File: src/rtl/cond_flag_unit.sv
// Program status flags {N,Z,C,V} latched from the ALU, plus one-cycle condition evaluation
// with forwarding from a same-cycle flag update; registered carry feeds back to ALU Cin.
module cond_flag_unit #(
  parameter int          COND_W     = 4,
  parameter logic [3:0]  FLAG_RESET = 4'b0000
) (
  input  logic              clk,
  input  logic              reset,
  input  logic              alu_c,
  input  logic              alu_n,
  input  logic              alu_v,
  input  logic              alu_z,
  input  logic              s_bit,
  input  logic              hold,
  input  logic [COND_W-1:0] cond,
  input  logic              cond_req,
  output logic [3:0]        flags,
  output logic              carry_to_alu,
  output logic              cond_true,
  output logic              cond_valid,
  output logic [7:0]        update_count
);

  logic [3:0] flags_q, flags_d;
  logic [7:0] cnt_q, cnt_d;
  logic       true_q, true_d;
  logic       valid_q, valid_d;
  logic [3:0] alu_flags;
  logic [3:0] eff;
  logic       cond_hit;

  assign alu_flags = {alu_n, alu_z, alu_c, alu_v};

  // Forward the executing instruction's flags to the instruction in decode.
  assign eff = (s_bit && !hold) ? alu_flags : flags_q;

  always_comb begin
    cond_hit = 1'b0;
    case (cond)
      4'b0000: cond_hit = eff[2];
      4'b0001: cond_hit = !eff[2];
      4'b0010: cond_hit = eff[1];
      4'b0011: cond_hit = !eff[1];
      4'b0100: cond_hit = eff[3];
      4'b0101: cond_hit = !eff[3];
      4'b0110: cond_hit = eff[0];
      4'b0111: cond_hit = !eff[0];
      4'b1000: cond_hit = eff[1] && !eff[2];
      4'b1001: cond_hit = !eff[1] || eff[2];
      4'b1010: cond_hit = (eff[3] == eff[0]);
      4'b1011: cond_hit = (eff[3] != eff[0]);
      4'b1100: cond_hit = !eff[2] && (eff[3] == eff[0]);
      4'b1101: cond_hit = eff[2] || (eff[3] != eff[0]);
      4'b1110: cond_hit = 1'b1;
      default: cond_hit = 1'b0;
    endcase
  end

  always_comb begin
    flags_d = flags_q;
    cnt_d   = cnt_q;
    true_d  = true_q;
    valid_d = valid_q;
    if (!hold) begin
      if (s_bit) begin
        flags_d = alu_flags;
        cnt_d   = cnt_q + 8'd1;
      end
      valid_d = cond_req;
      true_d  = cond_req && cond_hit;
    end
  end

  always_ff @(posedge clk or negedge reset) begin
    if (!reset) begin
      flags_q <= FLAG_RESET;
      cnt_q   <= 8'd0;
      true_q  <= 1'b0;
      valid_q <= 1'b0;
    end else begin
      flags_q <= flags_d;
      cnt_q   <= cnt_d;
      true_q  <= true_d;
      valid_q <= valid_d;
    end
  end

  assign flags        = flags_q;
  assign carry_to_alu = flags_q[1];
  assign cond_true    = true_q;
  assign cond_valid   = valid_q;
  assign update_count = cnt_q;

endmodule

File: config.mk
export PLATFORM = ihp-sg13g2
export DESIGN_NAME = cond_flag_unit
export DESIGN_NICKNAME = d
export VERILOG_FILES = /design/src/rtl/cond_flag_unit.sv
export SDC_FILE = /design/constraint.sdc
export NUM_CORES = 1
export LEC_CHECK = 0
export ABC_CLOCK_PERIOD_IN_PS = 3100
export BUFFER_PORTS_ARGS = -buffer_cell sg13g2_buf_2
export CORE_AREA = 20 20 83 86
export DETAILED_ROUTE_END_ITERATION = 8
export DIE_AREA = 0 0 103 106
export GPL_TIMING_DRIVEN = 0
export SLEW_MARGIN = 25
export SYNTH_ARGS = -nofsm -noshare
export SYNTH_HDL_FRONTEND = slang
export SYNTH_SLANG_ARGS = --single-unit
File: constraint.sdc
create_clock -name clk -period 3.1 [get_ports clk]
set_input_delay 0.62 -clock clk [delete_from_list [all_inputs] [get_ports clk]]
set_output_delay 0.62 -clock clk [all_outputs]
set_load 0.1 [all_outputs]
==> impl_results.md <==
- Clock tree from TritonCTS: done
- Slowest-stage cell, CP: mux2_2
- Grt ovf: 0
- # fillers: about 240
- Final min period: roughly 1.5 ns
- Die span in x: 103 um
- Postcts setup bufs: 0
- Worst-margin pin slew: 0.2201 ns
- Rel. slew slack: about 90%
- Yosys warnings: 1
- RSZ-0062 raised after global routing: false
- CTS resizes: 0
- Total CTS buffers: 3
- Seq/Total Area, Yosys: between 50% and 60%
- Leakage: 142.6 nW
- # IOs: 28
- Fin crit share: ~47%
- Maxcap violations: 0
- H-tree depth: 1
- Most frequent cells in the layout: buf_2 (30), dfrbpq_1 (14), mux2_1 (7), xnor2_1 (7), nand2_1 (6)
- Total GRT Usage: 3.111%
- Routability cong.: ~0.52
- Vias: 480
- Standard-cell rows: 16
- Cells along the critical path: buf_2 > nor2b_2 > buf_8 > mux2_2 > mux2_1 > a221oi_1 > xnor2_1 > o21ai_1
- Post-synthesis cell type count: 20
- Area Overhead vs Synth: 22.04%
- Clock transition at path regs: roughly 0.07 ns
- Clock tree buffer depth: 2
- Critical Path Fanout Max: 7
- Die area: 10920 sq um
- Half-perimeter wire length after placement: ~2 mm
- Fin. Hold Viols: 0
- Routed WL: between 2 and 2.5 mm
- Pre-antenna DRT Iters: 2
- Core Area: 3774 sq um
- Crit end category: register
- Worst clock skew: ~0.0027 ns
- Total Power: roughly 0.00065 W
- Largest stage delay on the critical path: about 0.18 ns
- Outcome: finished clean
- Post-placement cell count: 90
- Commonest non-fill, non-tap cell in the layout: buf_2
- Residual DRC count: 0
- Non-Filler Instances: 93
- Register area: between 600 and 700 sq um
- Setup violations, final: 0
- Port buffer count: 27
- Largest net degree at the start of global routing: 9
- Reg2reg setup slack: roughly 2.0 ns
- Sink Count: 14
- CTS Hold Bufs: 0
- Peak supply drop: roughly 2400 uV
- First-pass GRT wire length: 3.556 mm
- Setup TNS: 0 ns
- Clk root buf: buf_2
- CP Launch Type: input pin
- Well-tap cell count: 0
- Placed inst area: ~1600 sq um
- Crit path required time: approximately 3.2 ns
- Final Max Tran Viols: 0
- #FFs+latches synth: 14
- Average vias per placed instance: 5.161
- Netlist Area Pre-Place: between 1000 and 1500 sq um
- Die H: ~110 um
- Hold Crit Class: reg -> reg
- Crit-path leading delay family: multiplexers
- Post-Syn Instances: a little over 60
- Drt initial violations: 18
- Ant. Diodes: 0
- Avg Cell Area, Syn: approximately 21 sq um
- Max-fanout violation count: 0
- Finished Cell Area: roughly 1600 sq um
- Crit path buf inv count: 2
- Area occupied by multi-input gates: approximately 560 sq um
- Nets: roughly 110
- Crit path kind: in -> reg
- Share of layout cells above drive strength 1: 38.71%
- Wire length per cell: 25.11 um
- Vias in the first global route: about 550
- Starting Density: 34.47%
- Synthesized net count: 74
- CP arrival: 1.54 ns
- Clock Latency Late Sink: ~0.17 ns
- FMAX: roughly 680 MHz
- Power per cell area: between 400 and 500 nW/um^2
- Post-route ant nets: 0
- Initial antenna violation count: 0
-- Yosys cell counts, drive strengths merged --
cell type,n,share of area [%]
mux2,10,14
o21ai,1,0.70
nor2,2,1.4
dfrbpq,14,53
xor2,4,4.5
a221oi,1,1.1
buf,2,2.4
mux4,1,2.9
nor2b,3,2.4
inv,4,1.7
nand2,6,3.3
a21o,1,0.98
xnor2,7,7.8
and3,1,0.98
nand3,2,1.4
nand2b,2,1.4
-- layer usage --
metal,vias up,GRT usage (%),routed length (um)
Metal2,203,6.851,1099
Metal5,-,0,0
Metal3,0,5.727,1236
Metal4,0,0,0
Metal1,277,-,-
-- stage by stage --
stage	hold slack [ns]	util [%]	setup WS, ns
after floorplan	0.5442	-	1.554
after global placement	0.2710	40.96	1.444
after detailed placement	0.2727	41.35	1.428
after CTS	0.3013	42.07	1.629
after global routing	0.3217	42.07	1.561
final	0.2958	42.07	1.629
-- worst register-to-register path: stages, from the launching register on --
cell      delay [ns]
dfrbpq_1        0.23
xor2_1          0.12
mux2_1          0.14
a21o_1          0.12
a221oi_1        0.17
xnor2_1         0.12
o21ai_1         0.07
-- layout make-up --
type | instances | area share [%]
repair buffers | 29 | 16.34
flip-flops and latches | 14 | 43.20
plain buffers | 2 | 1.943
clock buffers | 3 | 1.714
multi-input cells | 41 | 35.43
inverters | 4 | 1.371
-- flip-flops by register name, indices dropped and copies added, names as in the netlist --
name / flops
update_count: 8
flags: 4
cond_valid: 1
cond_true: 1
-- final timing paths --
path                                 start         endpoint  cells past startpoint
setup / recovery                     s_bit        cond_true                      8
hold / removal             update_count[7]  update_count[7]                      1
setup reg to reg                  flags[3]        cond_true                      6
hold reg to reg            update_count[7]  update_count[7]                      1
max in group asynchronous            reset         flags[2]                      2
min in group asynchronous            reset  update_count[3]                      2
-- power breakdown --
part / total [W] / switching, W / internal, W
Combinational: 0.000267 / 0.000200 / 0.0000664
Clock: 0.0000522 / 0.0000327 / 0.0000195
Sequential: 0.000329 / 0.0000264 / 0.000303
Total: 0.000648 / 0.000259 / 0.000389
-- cell families after synthesis --
| family | synth area share [%] |
|---|---|
| AO/OA/AOI/OAI | 2.789 |
| buffers and inverters | 4.045 |
| flip-flops | 52.72 |
| AND/OR/NAND/NOR | 10.88 |
| multiplexers | 17.29 |
| XOR/XNOR | 12.27 |
Power figures use the tool's default switching activity.
